--- src/rtl/serial_frame_sequencer_if.sv ---
// Handshake between the frame sequencer and the serial read buffer it drives:
// start/count/reset go to the buffer, done/data come back.
interface serial_frame_sequencer_if #(
    parameter int BUF_SIZE = 8
);
    localparam int RC_W = $clog2(BUF_SIZE + 1);

    logic                buf_start;
    logic [RC_W-1:0]     buf_read_count;
    logic                buf_rst;
    logic                buf_done;
    logic [BUF_SIZE-1:0] buf_data;

    modport master (
        output buf_start, buf_read_count, buf_rst,
        input  buf_done, buf_data
    );

    modport slave (
        input  buf_start, buf_read_count, buf_rst,
        output buf_done, buf_data
    );
endinterface

--- src/rtl/serial_frame_sequencer.sv ---
// Receives one framed transaction (header word, then N payload words) per rising
// edge of frame_active by sequencing start/wait cycles on the serial read buffer.
module serial_frame_sequencer #(
    parameter int BUF_SIZE = 8,
    parameter int HDR_BITS = 8,
    parameter int LEN_BITS = 4
) (
    input  logic                     sys_clk,
    input  logic                     rst,
    input  logic                     frame_active,
    serial_frame_sequencer_if.master buf_if,
    output logic [HDR_BITS-1:0]      hdr_out,
    output logic                     hdr_valid,
    output logic [BUF_SIZE-1:0]      data_out,
    output logic                     data_valid,
    output logic                     frame_done,
    output logic                     frame_err,
    output logic                     busy
);
    localparam int RC_W = $clog2(BUF_SIZE + 1);
    localparam logic [RC_W-1:0]     HDR_CNT = RC_W'(HDR_BITS);
    localparam logic [RC_W-1:0]     PAY_CNT = RC_W'(BUF_SIZE);
    localparam logic [LEN_BITS-1:0] REM_ONE = LEN_BITS'(1);

    typedef enum logic [3:0] {
        IDLE, H_START, H_GUARD, H_WAIT, P_START, P_GUARD, P_WAIT, FINISH, ABORT
    } state_t;

    state_t              state_q, state_d;
    logic                fa_prev_q;
    logic [LEN_BITS-1:0] rem_q, rem_d;
    logic [HDR_BITS-1:0] hdr_q, hdr_d;
    logic [BUF_SIZE-1:0] data_q, data_d;
    logic [RC_W-1:0]     rc_q, rc_d;
    logic                start_q, start_d;
    logic                hdr_valid_q, hdr_valid_d;
    logic                data_valid_q, data_valid_d;
    logic                done_q, done_d;
    logic                err_q, err_d;
    logic                busy_q, busy_d;

    always_comb begin
        // NOTE: every signal gets a default first so no path through the case infers a latch.
        state_d      = state_q;
        rem_d        = rem_q;
        hdr_d        = hdr_q;
        data_d       = data_q;
        hdr_valid_d  = 1'b0;
        data_valid_d = 1'b0;

        case (state_q)
            IDLE:    if (frame_active && !fa_prev_q) state_d = H_START;
            H_START: state_d = frame_active ? H_GUARD : ABORT;
            // The buffer still shows the previous done during the guard cycle.
            H_GUARD: state_d = frame_active ? H_WAIT : ABORT;
            H_WAIT: begin
                if (buf_if.buf_done) begin
                    hdr_d       = buf_if.buf_data[HDR_BITS-1:0];
                    hdr_valid_d = 1'b1;
                    rem_d       = buf_if.buf_data[LEN_BITS-1:0];
                    if (buf_if.buf_data[LEN_BITS-1:0] == '0) state_d = FINISH;
                    else                                      state_d = frame_active ? P_START : ABORT;
                end else if (!frame_active) begin
                    state_d = ABORT;
                end
            end
            P_START: state_d = frame_active ? P_GUARD : ABORT;
            P_GUARD: state_d = frame_active ? P_WAIT : ABORT;
            P_WAIT: begin
                if (buf_if.buf_done) begin
                    data_d       = buf_if.buf_data;
                    data_valid_d = 1'b1;
                    rem_d        = rem_q - REM_ONE;
                    // A capture that completes the frame wins over a simultaneous abort.
                    if (rem_q == REM_ONE) state_d = FINISH;
                    else                  state_d = frame_active ? P_START : ABORT;
                end else if (!frame_active) begin
                    state_d = ABORT;
                end
            end
            FINISH:  state_d = IDLE;
            ABORT:   state_d = IDLE;
            default: state_d = IDLE;
        endcase

        start_d = (state_d == H_START) || (state_d == P_START);
        rc_d    = (state_d == H_START) ? HDR_CNT :
                  (state_d == P_START) ? PAY_CNT : '0;
        err_d   = (state_d == ABORT);
        done_d  = (state_q == FINISH);
        busy_d  = (state_d != IDLE);
    end

    always_ff @(posedge sys_clk) begin
        // NOTE: sequential state uses non-blocking assignments only.
        if (rst) begin
            state_q      <= IDLE;
            // Treat the line as already high so a level held through reset is not an edge.
            fa_prev_q    <= 1'b1;
            rem_q        <= '0;
            hdr_q        <= '0;
            data_q       <= '0;
            rc_q         <= '0;
            start_q      <= 1'b0;
            hdr_valid_q  <= 1'b0;
            data_valid_q <= 1'b0;
            done_q       <= 1'b0;
            err_q        <= 1'b0;
            busy_q       <= 1'b0;
        end else begin
            state_q      <= state_d;
            fa_prev_q    <= frame_active;
            rem_q        <= rem_d;
            hdr_q        <= hdr_d;
            data_q       <= data_d;
            rc_q         <= rc_d;
            start_q      <= start_d;
            hdr_valid_q  <= hdr_valid_d;
            data_valid_q <= data_valid_d;
            done_q       <= done_d;
            err_q        <= err_d;
            busy_q       <= busy_d;
        end
    end

    assign buf_if.buf_start      = start_q;
    assign buf_if.buf_read_count = rc_q;
    assign buf_if.buf_rst        = rst | err_q;
    assign hdr_out               = hdr_q;
    assign hdr_valid             = hdr_valid_q;
    assign data_out              = data_q;
    assign data_valid            = data_valid_q;
    assign frame_done            = done_q;
    assign frame_err             = err_q;
    assign busy                  = busy_q;
endmodule

--- src/flat_wrapper.sv ---
// flat-port wrapper written by rule: the top's interface ports become plain ports
module serial_frame_sequencer_flat 
#(
    parameter int BUF_SIZE = 8,
    parameter int HDR_BITS = 8,
    parameter int LEN_BITS = 4
)
  (sys_clk, rst, frame_active, hdr_out, hdr_valid, data_out, data_valid, frame_done, frame_err, busy, buf_if_buf_start, buf_if_buf_read_count, buf_if_buf_rst, buf_if_buf_done, buf_if_buf_data);
  serial_frame_sequencer_if #(.BUF_SIZE(BUF_SIZE)) buf_if_i ();
  input  logic sys_clk;
  input  logic rst;
  input  logic frame_active;
  output logic [HDR_BITS-1:0] hdr_out;
  output logic hdr_valid;
  output logic [BUF_SIZE-1:0] data_out;
  output logic data_valid;
  output logic frame_done;
  output logic frame_err;
  output logic busy;
  output wire logic [$bits(buf_if_i.buf_start)-1:0] buf_if_buf_start;
  output wire logic [$bits(buf_if_i.buf_read_count)-1:0] buf_if_buf_read_count;
  output wire logic [$bits(buf_if_i.buf_rst)-1:0] buf_if_buf_rst;
  input wire logic [$bits(buf_if_i.buf_done)-1:0] buf_if_buf_done;
  input wire logic [$bits(buf_if_i.buf_data)-1:0] buf_if_buf_data;
  assign buf_if_buf_start = buf_if_i.buf_start;
  assign buf_if_buf_read_count = buf_if_i.buf_read_count;
  assign buf_if_buf_rst = buf_if_i.buf_rst;
  assign buf_if_i.buf_done = buf_if_buf_done;
  assign buf_if_i.buf_data = buf_if_buf_data;
  serial_frame_sequencer #(.BUF_SIZE(BUF_SIZE), .HDR_BITS(HDR_BITS), .LEN_BITS(LEN_BITS)) u_core (.sys_clk(sys_clk), .rst(rst), .frame_active(frame_active), .buf_if(buf_if_i), .hdr_out(hdr_out), .hdr_valid(hdr_valid), .data_out(data_out), .data_valid(data_valid), .frame_done(frame_done), .frame_err(frame_err), .busy(busy));
endmodule
--- config.mk ---
export PLATFORM = asap7
export DESIGN_NAME = serial_frame_sequencer_flat
export DESIGN_NICKNAME = d
export VERILOG_FILES = /design/src/rtl/serial_frame_sequencer_if.sv /design/src/rtl/serial_frame_sequencer.sv /design/src/flat_wrapper.sv
export SDC_FILE = /design/constraint.sdc
export NUM_CORES = 1
export LEC_CHECK = 0
export BUFFER_PORTS_ARGS = -buffer_cell BUFx3_ASAP7_75t_R
export CORE_ASPECT_RATIO = 0.9
export CORE_MARGIN = 2.5
export CORE_UTILIZATION = 49
export CORNER = WC
export DETAILED_ROUTE_END_ITERATION = 7
export GPL_TIMING_DRIVEN = 0
export PLACE_DENSITY = 0.77
export SYNTH_ARGS = -nofsm -noshare
export SYNTH_HDL_FRONTEND = slang
export SYNTH_SLANG_ARGS = --single-unit
--- constraint.sdc ---
# times in ps, capacitances in fF
create_clock -name sys_clk -period 370 [get_ports sys_clk]
set_input_delay 18.5 -clock sys_clk [delete_from_list [all_inputs] [get_ports sys_clk]]
set_output_delay 18.5 -clock sys_clk [all_outputs]
set_load 10 [all_outputs]
* Word-level counts from Yosys, hierarchy flattened
Index checks and enable logic that the tools add are counted.
** Cells by class
- Add/sub/neg operators :: 1
- $mul :: 0
- Divide/modulo/power cells :: 0
- $lt $le $gt $ge :: 0
- Equality and inequality tests :: 13
- Shift-type cells :: 0
- Mux-type cells :: 18
- Bitwise operators :: 3
- Reductions and logical operators :: 13
** Operators with widths (number)
- $mux 4 :: 15
- $pmux 4 s7 :: 1
- $eq 4x3->1 const B :: 5
- $eq 4x1->1 const B :: 3
- $eq 4x2->1 const B :: 2
- $logic_not 4->1 :: 2
- $pmux 4 s2 :: 1
- $reduce_or 2->1 :: 3
- $eq 4x4->1 const B :: 1
- $ne 2x2->1 const B :: 2
- $reduce_and 2->1 :: 2
- $reduce_bool 4->1 :: 1
- $sub 4x1->4 const B :: 1
- $reduce_and 3->1 :: 1
- $not 1->1 :: 2
- $reduce_bool 2->1 :: 1
- $logic_and 1x1->1 :: 1
- $logic_not 1->1 :: 1
- $logic_or 1x1->1 :: 1
- $mux 1 :: 1
- $or 1x1->1 :: 1
** Storage, ports and cells
- Register bits :: 35
- Bits in latches :: 0
- RAM bits :: 0
- Memory bits (read-only) :: 0
- Output and inout bits :: 27
- Memories :: 0

* Longest topological paths before layout
Gate-level depths: netlist of run 1.
- Depth after elaboration :: 7
- Mapped depth :: 7
- Gate-level depth less buffers :: 5

* Least setup slack after synthesis of run 1
Ideal clock, no wire load.
- Path kind :: register -> register
- Start :: reg u_core.state_q[3]
- End :: reg u_core.rc_q[3], in the netlist u_core.buf_if.buf_read_count[3]
- Setup time :: 29.9 ps
- Arrival time :: 337.1 ps
- Required time :: 340.1 ps
- Setup slack :: 3.0 ps
- Cell stages (with the launch flop) :: 6
- Path buffers :: 0
- Clock period less this slack :: 367.0 ps
- Path through :: DFFHQNx1 -> AND2x2 -> OA211x2 -> AO22x1 -> OR4x1 -> OAI21x1
** Between the ends
- Cells in the longest elaborated chain, start to end :: 6
** RTL lines
- start: declaration :: RTL line serial_frame_sequencer.sv:29 : state_t state_q, state_d;
- start signal: assignment :: RTL line serial_frame_sequencer.sv:111 : state_q <= state_d;
- $mux 4 :: RTL line serial_frame_sequencer.sv:63, serial_frame_sequencer.sv:77
- $mux 4, on equally long branches :: RTL line serial_frame_sequencer.sv:70, serial_frame_sequencer.sv:57
- $pmux 4 s7 * :: RTL line serial_frame_sequencer.sv:51 : case (state_q)
- $eq 4x3->1 :: RTL line serial_frame_sequencer.sv:88 : (state_d == P_START) ? PAY_CNT : '0;
- $mux 4 :: RTL line serial_frame_sequencer.sv:88
- $mux 4 * :: RTL line serial_frame_sequencer.sv:87 : rc_d = (state_d == H_START) ? HDR_CNT :
- end signal: assignment :: RTL line serial_frame_sequencer.sv:116 : rc_q <= rc_d;
- end: declaration :: RTL line serial_frame_sequencer.sv:34 : logic [RC_W-1:0] rc_q, rc_d;
Mark *: on every way between the ends. The rest lies on a longest branch, timed or not.
A chain may end at the register's enable or synchronous reset.

* Worst setup path after layout of run 1
- Start :: reg u_core.state_q[0]
- End :: reg u_core.rc_q[3], in the netlist u_core.buf_if.buf_read_count[3]
Same word-level chain as after synthesis.

==> flow_summary.toml, run 1 <==
[cells_and_area]
final_cells = 301
fin_util = 0.657
num_antenna_cells = 0
nets = 267
layout-drive-gt1-share = 0.541
area_delta_synth_final_pct = 25.3
fill_cells = 268

[run]
max-cap-violations = 0

[cts]
cts.sink_count = 30
cts_tree = "done"
root_buffer = "BUFx2"
cts_buffers = 5
clk_pin_slew_ps = 45
cts.path.max_buffers = 2
h-tree-depth = 2
clk_latency_ps = 74

[critical_path]
crit_chain = "BUFx6f -> AND2x4 -> AND2x4 -> OA211x2 -> OR4x1 -> OAI21x1"
path_class = "reg -> reg"
cp.buffers_inverters = 1
r2r_cells = 6
endpoint_kind = "flop"
r2r_start = "u_core.state_q[0]$_SDFF_PP0_"
cpPeakStageDelay_ps = 88
timing.critical_path.max_delay_family = "simple AND/OR/NAND/NOR gates"
path_depth = 6
startpoint_type = "flop"
path_max_fanout = 6
cp-startpoint = "u_core.state_q[0]$_SDFF_PP0_"
worstPathArrival_ps = 420
crit_required_ps = 423
slowest_stage = "DFFHQNx1"
cpMostUsedCell = "AND2x4"

[synth]
synth_comb_area_leader = "compound AO/OA/AOI/OAI gates"
synth_compound_area_frac = 0.252
yosys.area_share.simple = 0.200
avgSynthCellArea_um2 = 0.118
synth-seq-cells = 30
syn_inst = 201
synth_xor_area_frac = 0.00675
synth_fa_ha_area_frac = 0
yosysWarnings = 1
ys_types = 29
seq_area_frac_synth = 0.368
synth_area_um2 = 23.8

[timing]
fin_crit_sh = 0.991
period_minus_slack_ps = 367
clock.fmax_mhz = 2730
tightest_slew_ps = 107
slew_violations = 0
hold_viol_final = 0
relSlewSlack = 0.666
tns_ps = 0
grt_setup_unrepaired = "yes"
setup_violations = 0
fin_skew_ps = 7.01
fin_hold_ws_ps = 8.44

[global_routing]
overflow = 0
busiest_layer = "M2"
gr-usage-m4 = 0.0240
grt_pass1_vias = 1709
grt_max_degree = 11
use_m3 = 0.0862
grt_pass1_wl_um = 809
grtUsageTotal = 0.0445
grt_util_m2 = 0.0895

[power]
p_total_mw = 0.134
switching_share = 0.262
peakVddDrop_uv = 1800
p_comb_frac = 0.128
p_leak_nw = 494
power.density_mw_per_mm2 = 4490
clkPwrFrac = 0.304
p_int_mw = 0.0981
power.switching_mw = 0.0350
seqPwrFrac = 0.569

[run_status]
status = "complete, no violations"

[drt]
drc = 0
dr.pass1.iters = 3
postRouteAntennaNets = 0
routedWlPerCell_um = 1.69
drtIter0Drc = 71
m2_length_um = 188
route.m4.wl_um = 57
routed-via-count = 1802
post_drt_via_cell_ratio = 5.99
wl_m3_um = 241
finalWirelength_um = 510

[die]
core_area_um2 = 45.3
initial_core_util = 0.525
dieArea_um2 = 143
dieWidth_um = 12.3
rows = 23
die_h_um = 11.6
pin_count = 39

[min_path]
hold_depth = 4
min_path_type = "in -> reg"
hp-start = "buf_if_buf_data[0]"

[place]
dp.cells = 284
io_buffers = 35
gp_congestion = 0.492
place.detailed.hpwl_um = 388
repair_timing:
| item | CTS | global route |
|---|---|---|
| setup buffers | 6 | 1 |
| pin swaps | 3 | 3 |
| endpoints found under the setup margin | 17 | 13 |
| resized for setup | 3 | 2 |
| hold buffers | 4 | 0 |
| hold endpoints to repair | 3 | 0 |
through the flow:
| step | setup WS, ps | cell area (um2) |
|---|---|---|
| after global routing | -2.79 | 29.8 |
| after global placement | -16.4 | 28.2 |
| final | 3.37 | 29.8 |
| after detailed placement | -16.4 | 28.2 |
| after floorplan | 2.98 | 23.8 |
| after CTS | 0.686 | 29.7 |
final timing paths:
check	end	slack [ps]
hold / removal	u_core.rem_q[0]$_SDFFE_PP0P_	8
setup / recovery	u_core.buf_if.buf_read_count[3]$_SDFF_PP0_	3
setup reg to reg	u_core.buf_if.buf_read_count[3]$_SDFF_PP0_	3
hold reg to reg	u_core.buf_if.buf_read_count[3]$_SDFF_PP0_	108
cell usage after synthesis:
| master | number | area [um2] |
|---|---|---|
| AND3x1 | 8 | 0.700 |
| AO221x1 | 1 | 0.146 |
| AND2x2 | 9 | 0.787 |
| BUFx6f | 3 | 0.437 |
| AND2x4 | 2 | 0.292 |
| AOI211x1 | 1 | 0.175 |
| DFFHQNx1 | 30 | 8.75 |
| OR3x1 | 2 | 0.175 |
| TIELOx1 | 1 | 0.0437 |
| OR4x1 | 3 | 0.306 |
| BUFx2 | 24 | 1.75 |
| NOR2x1 | 4 | 0.350 |
| OAI21x1 | 4 | 0.467 |
| OR4x2 | 1 | 0.117 |
| AO31x2 | 1 | 0.233 |
| AO32x1 | 1 | 0.117 |
| OA21x2 | 8 | 0.816 |
| AND4x1 | 2 | 0.204 |
| OR2x2 | 8 | 0.700 |
| AOI21x1 | 1 | 0.117 |
| OA31x2 | 1 | 0.219 |
| AO21x1 | 10 | 0.875 |
| INVx1 | 35 | 1.53 |
| OA211x2 | 22 | 2.57 |
| XOR2x2 | 1 | 0.160 |
| NAND2x1 | 11 | 0.962 |
| NOR2x2 | 1 | 0.146 |
| AO22x1 | 2 | 0.262 |
| BUFx3 | 4 | 0.350 |
power groups by stage:
| stage | Combinational (mW) | Clock, mW | Sequential, mW |
|---|---|---|---|
| global placement | 0.0160 | 0 | 0.0792 |
| detailed placement | 0.0160 | 0 | 0.0792 |
| global route | 0.0178 | 0.0438 | 0.0759 |
| CTS | 0.0169 | 0.0409 | 0.0760 |
| floorplan | 0.0113 | 0 | 0.0792 |
| finish | 0.0171 | 0.0405 | 0.0760 |
registers in the layout, summed over array words and instances, names as in the netlist, 4 cells and up:
name / count
u_core.rem_q: 4
u_core.data_out: 8
u_core.hdr_out: 8
u_core.state_q: 4
per-layer routing:
layer	up-vias	part of all wire
M1	744	-
M3	102	0.47
M7	-	0
M4	26	0.11
M2	930	0.37
M5	0	0.045
M6	0	0
kinds of logic after synthesis:
logic type             after synthesis
AO/OA/AOI/OAI                       52
XOR/XNOR                             1
buffers and inverters               66
flip-flops                          30
other                                1
AND/OR/NAND/NOR                     51
cell usage in the layout (no fill, tap or decap), types with 3 or more instances in the layout:
cell type  instances
BUFx3             39
BUFx2             36
INVx1             35
DFFHQNx1          30
OA211x2           22
NAND2x1           11
AO21x1            10
AND2x2             9
OR2x2              8
OA21x2             8
AND3x1             7
BUFx6f             6
NOR2x1             4
OAI21x1            4
OR4x1              3
TIELOx1            3
cell type report:
type,count,area [um2],share of cell area
Multi-Input combinational cell,104,10.9,0.366
Sequential cell,30,8.75,0.294
Timing Repair Buffer,46,3.91,0.131
Buffer,30,2.64,0.0887
Inverter,35,1.53,0.0514
Tap cell,46,1.34,0.0451
Clock buffer,6,0.481,0.0162
Tie cell,3,0.131,0.00441
Clock inverter,1,0.0729,0.00245
tightest hold or removal path, cell delays in order:
cell and delay [ps]:
BUFx3 26, OAI21x1 18, AOI211x1 20, BUFx2 27
Note: power is estimated with default switching activity, not from simulation.
==> run 2, diff against run 1 <==
PLACE_DENSITY = 0.78   (was 0.77)
==> flow_summary.toml, run 2 (synthesis gave the netlist of run 1 again) <==
[die]
pin_count = 39
dieArea_um2 = 143
initial_core_util = 0.525
die_h_um = 11.6
rows = 23
core_area_um2 = 45.3
dieWidth_um = 12.3

[critical_path]
crit_required_ps = 423
slowest_stage = "DFFHQNx1"
path_max_fanout = 5
path_class = "reg -> reg"
worstPathArrival_ps = 423
startpoint_type = "flop"
cpPeakStageDelay_ps = 111
crit_chain = "AND2x2 -> BUFx2 -> BUFx2 -> OA21x2 -> OR4x1 -> OAI21x1"
endpoint_kind = "flop"
cpMostUsedCell = "BUFx2"

[power]
p_int_mw = 0.108
p_leak_nw = 500
power.density_mw_per_mm2 = 4760
peakVddDrop_uv = 2310
clkPwrFrac = 0.350
seqPwrFrac = 0.527
p_comb_frac = 0.123
power.switching_mw = 0.0352
p_total_mw = 0.144
switching_share = 0.244

[cells_and_area]
layout_commonest_cell = "BUFx2"
fill_cells = 249
num_antenna_cells = 0
final_cell_mix = "42 x BUFx2, 40 x BUFx3, 35 x INVx1"
layout-drive-gt1-share = 0.559
nets = 272
area_delta_synth_final_pct = 27.4

[timing]
fin_skew_ps = 6.17
worst_slack_ps = 0.0493
tightest_slew_ps = 102
hold_viol_final = 0
fin_hold_ws_ps = 10.4
clock.fmax_mhz = 2700
fin_crit_sh = 1.00
period_minus_slack_ps = 370
slew_violations = 0
setup_violations = 0
tns_ps = 0
relSlewSlack = 0.681

[place]
gp_congestion = 0.495
io_buffers = 35
place.detailed.hpwl_um = 390
post-place-ws_ps = -16.5

[drt]
finalWirelength_um = 518
routedWlPerCell_um = 1.69
drc = 0
dr.pass1.iters = 2
drtIter0Drc = 39
routed-via-count = 1855
postRouteAntennaNets = 0
post_drt_via_cell_ratio = 6.04

[global_routing]
overflow = 0
grt_pass1_vias = 1719
grt_max_degree = 11
grtUsageTotal = 0.0446
grt_pass1_wl_um = 830

[cts]
h-tree-depth = 2
cts.sink_count = 30
cts_buffers = 5
clk_latency_ps = 74
cts.path.max_buffers = 2
root_buffer = "BUFx2"
cts_tree = "done"
clk_pin_slew_ps = 44

[run]
max-cap-violations = 0

[min_path]
min_path_type = "in -> reg"

[run_status]
status = "complete, no violations"
==> run 2: area by class of cell <==
type | count | area [um2] | area share
buffer | 30 | 2.52 | 0.0833
clock buffer | 8 | 0.758 | 0.0250
inverter | 35 | 1.53 | 0.0506
multi-input combinational | 104 | 10.9 | 0.361
sequential | 30 | 8.75 | 0.289
tap | 46 | 1.34 | 0.0443
tie | 3 | 0.131 | 0.00434
timing repair buffer | 51 | 4.30 | 0.142
==> run 2: worst paths after layout <==
path / to / start / cells past startpoint / slack, ps
worst min register to register: u_core.rem_q[0]$_SDFFE_PP0P_ / u_core.rem_q[0]$_SDFFE_PP0P_ / 1 / 109
worst min-delay path: u_core.fa_prev_q$_SDFF_PP1_ / frame_active / 3 / 10
worst max-delay path: u_core.buf_if.buf_read_count[3]$_SDFF_PP0_ / u_core.state_q[3]$_SDFF_PP0_ / 6 / 0.05
worst max register to register: u_core.buf_if.buf_read_count[3]$_SDFF_PP0_ / u_core.state_q[3]$_SDFF_PP0_ / 6 / 0.05
==> run 2: metrics by stage <==
step	cell area, um2	util	std cells
final	30.3	0.669	307
after global routing	30.3	0.669	307
after CTS	30.0	0.663	305
after detailed placement	28.2	0.624	284
after global placement	28.2	0.624	284
after floorplan	23.8	-	203
==> run 2: worst max-delay path: cells and delay by family, from the launching register on <==
family                 cells  cell delay [ps]
AO/OA/AOI/OAI              2               52
AND/OR/NAND/NOR            2              123
buffers and inverters      2               63
flip-flops                 1              111
==> run 2: timing repair <==
item / 4_1_cts / 5_1_grt
hold buffers: 5 / 0
pin swaps: 1 / 4
setup endpoints to repair: 16 / 16
setup buffers: 8 / 3
resized for setup: 2 / 5
endpoints found under the hold margin: 3 / 0
==> run 2: power groups by stage <==
stage / Clock [mW] / Sequential [mW] / Combinational (mW)
after floorplan: 0 / 0.0792 / 0.0113
after global placement: 0 / 0.0792 / 0.0161
after detailed placement: 0 / 0.0792 / 0.0161
after CTS: 0.0509 / 0.0760 / 0.0172
after global routing: 0.0539 / 0.0759 / 0.0185
final: 0.0504 / 0.0760 / 0.0177
==> run 2: per-layer routing <==
metal / global-route usage / up-vias / routed length, um
M7: 0 / - / 0
M6: 0 / 0 / 0
M5: 0.0220 / 0 / 32
M4: 0.0195 / 29 / 59
M3: 0.0822 / 126 / 237
M2: 0.0949 / 945 / 189
M1: - / 755 / -
==> run 3, diff against run 2 <==
CORE_UTILIZATION = 55   (was 49)
PLACE_DENSITY = 0.81   (was 0.78)
clock period = 390 ps   (was 370 ps; I/O delays follow)
==> flow_summary.toml, run 3 (synthesis gave the netlist of run 1 again) <==
[cts]
root_buffer = "BUFx2"
clk_pin_slew_ps = 46
cts_buffers = 5
cts.path.max_buffers = 2
cts.sink_count = 30
cts_tree = "done"
h-tree-depth = 2
clk_latency_ps = 75

[run]
max-cap-violations = 0

[critical_path]
path_class = "reg -> reg"
worstPathArrival_ps = 437
path_max_fanout = 10
timing.critical_path.max_delay_family = "buffers and inverters"
slowest_stage = "DFFHQNx1"
endpoint_kind = "flop"
r2r_end = "u_core.hdr_out[1]$_SDFFE_PP0P_"
r2r_cells = 7
cp.buffers_inverters = 3
crit_chain = "BUFx6f -> NOR2x1 -> AND3x1 -> BUFx2 -> AO21x1 -> OA211x2 -> BUFx2"
r2r_start = "u_core.state_q[1]$_SDFF_PP0_"
crit_required_ps = 445
rrSetupSlack_ps = 9
cpMostUsedCell = "BUFx2"
startpoint_type = "flop"
cpPeakStageDelay_ps = 89

[cells_and_area]
fin_util = 0.730
nets = 262
final_cell_mix = "38 x BUFx3, 35 x INVx1, 34 x BUFx2"
regArea_um2 = 8.75
multi_input_area_um2 = 10.9
fill_cells = 225
area_delta_synth_final_pct = 25.2
final_cells = 295
layout_commonest_cell = "BUFx3"
fin_area_um2 = 29.7
layout-drive-gt1-share = 0.530
num_antenna_cells = 0

[power]
power.density_mw_per_mm2 = 5200
seqPwrFrac = 0.466
p_leak_nw = 490
switching_share = 0.219
p_total_mw = 0.155
p_int_mw = 0.120
clkPwrFrac = 0.433
power.switching_mw = 0.0339
peakVddDrop_uv = 2500
p_comb_frac = 0.101

[place]
gp_congestion = 0.497
placed_cell_area_um2 = 28.2
dp.cells = 282
io_buffers = 35
place.detailed.hpwl_um = 379

[die]
rows = 22
dieArea_um2 = 134
dieWidth_um = 11.9
core_area_um2 = 40.7
pin_count = 39
die_h_um = 11.2
initial_core_util = 0.583

[global_routing]
overflow = 0
grt_pass1_wl_um = 775
grt_max_degree = 11
grt_pass1_vias = 1626
grtUsageTotal = 0.0452

[timing]
tns_ps = 0
slew_violations = 0
tightest_slew_ps = 91.0
relSlewSlack = 0.716
clock.fmax_mhz = 2620
hold_viol_final = 0
fin_skew_ps = 6.95
period_minus_slack_ps = 381
grt_setup_unrepaired = "no"
fin_crit_sh = 0.977
setup_violations = 0

[drt]
drc = 0
dr.pass1.iters = 2
postRouteAntennaNets = 0
drtIter0Drc = 35
routed-via-count = 1769
routedWlPerCell_um = 1.64
post_drt_via_cell_ratio = 6.00
finalWirelength_um = 484

[min_path]
hp-start = "buf_if_buf_data[0]"
hold_depth = 4
min_path_type = "in -> reg"
worstHoldEndpoint = "u_core.rem_q[0]$_SDFFE_PP0P_"

[run_status]
status = "complete, no violations"
[run 3: cell count changes in the layout (fill, tap and decap cells not counted), sizes merged]
cell,previous run,this run
BUF,89,79
[run 3: repair_timing]
item,in CTS,in global routing
endpoints found under the setup margin,1,1
hold buffers,4,0
setup buffers,1,0
gates cloned,0,0
endpoints found under the hold margin,2,0
gates resized for setup,0,1
[run 3: per-layer routing]
metal / wire length (um) / track usage
M7: 0 / 0
M6: 0 / 0
M5: 33 / 0.0208
M4: 46 / 0.0210
M3: 213 / 0.0824
M2: 190 / 0.0974
[run 3: worst reg2reg max path, stage by stage, from the launching register on]
cell	delay, ps
DFFHQNx1	89
BUFx6f	40
NOR2x1	21
AND3x1	50
BUFx2	57
AO21x1	41
OA211x2	39
BUFx2	26
[run 3: power groups by stage]
stage               logic (mW)  registers [mW]  clock network (mW)
detailed placement      0.0152          0.0752                   0
floorplan               0.0107          0.0751                   0
finish                  0.0157          0.0720              0.0670
CTS                     0.0157          0.0720              0.0678
global route            0.0164          0.0720              0.0698
global placement        0.0152          0.0752                   0
[run 3: how the worst max path moves through the flow]
stage,slack (ps),end,depth (start not counted),from
final,9,u_core.hdr_out[1]$_SDFFE_PP0P_,7,u_core.state_q[1]$_SDFF_PP0_
after detailed placement,6,u_core.buf_if.buf_read_count[3]$_SDFF_PP0_,5,u_core.state_q[3]$_SDFF_PP0_
after CTS,11,u_core.rem_q[3]$_SDFFE_PP0P_,7,u_core.state_q[2]$_SDFF_PP0_
after global routing,2,u_core.hdr_out[7]$_SDFFE_PP0P_,7,u_core.state_q[1]$_SDFF_PP0_
after floorplan,23,u_core.buf_if.buf_read_count[3]$_SDFF_PP0_,5,u_core.state_q[3]$_SDFF_PP0_
after global placement,2,u_core.buf_if.buf_read_count[3]$_SDFF_PP0_,5,u_core.state_q[3]$_SDFF_PP0_
[run 3: cell type report]
cell class | instances | area share
multi-input combinational | 104 | 0.366
sequential | 30 | 0.294
tie | 3 | 0.00441
tap | 44 | 0.0432
inverter | 35 | 0.0515
timing repair buffer | 40 | 0.115
clock buffer | 8 | 0.0378
buffer | 31 | 0.0873
[run 3: per-stage QoR]
step	setup WS (ps)	hold WS, ps
after global placement	1.87	38.7
final	8.93	9.39
after CTS	10.8	6.62
after detailed placement	5.65	38.8
after global routing	1.56	6.82
after floorplan	23.0	12.5
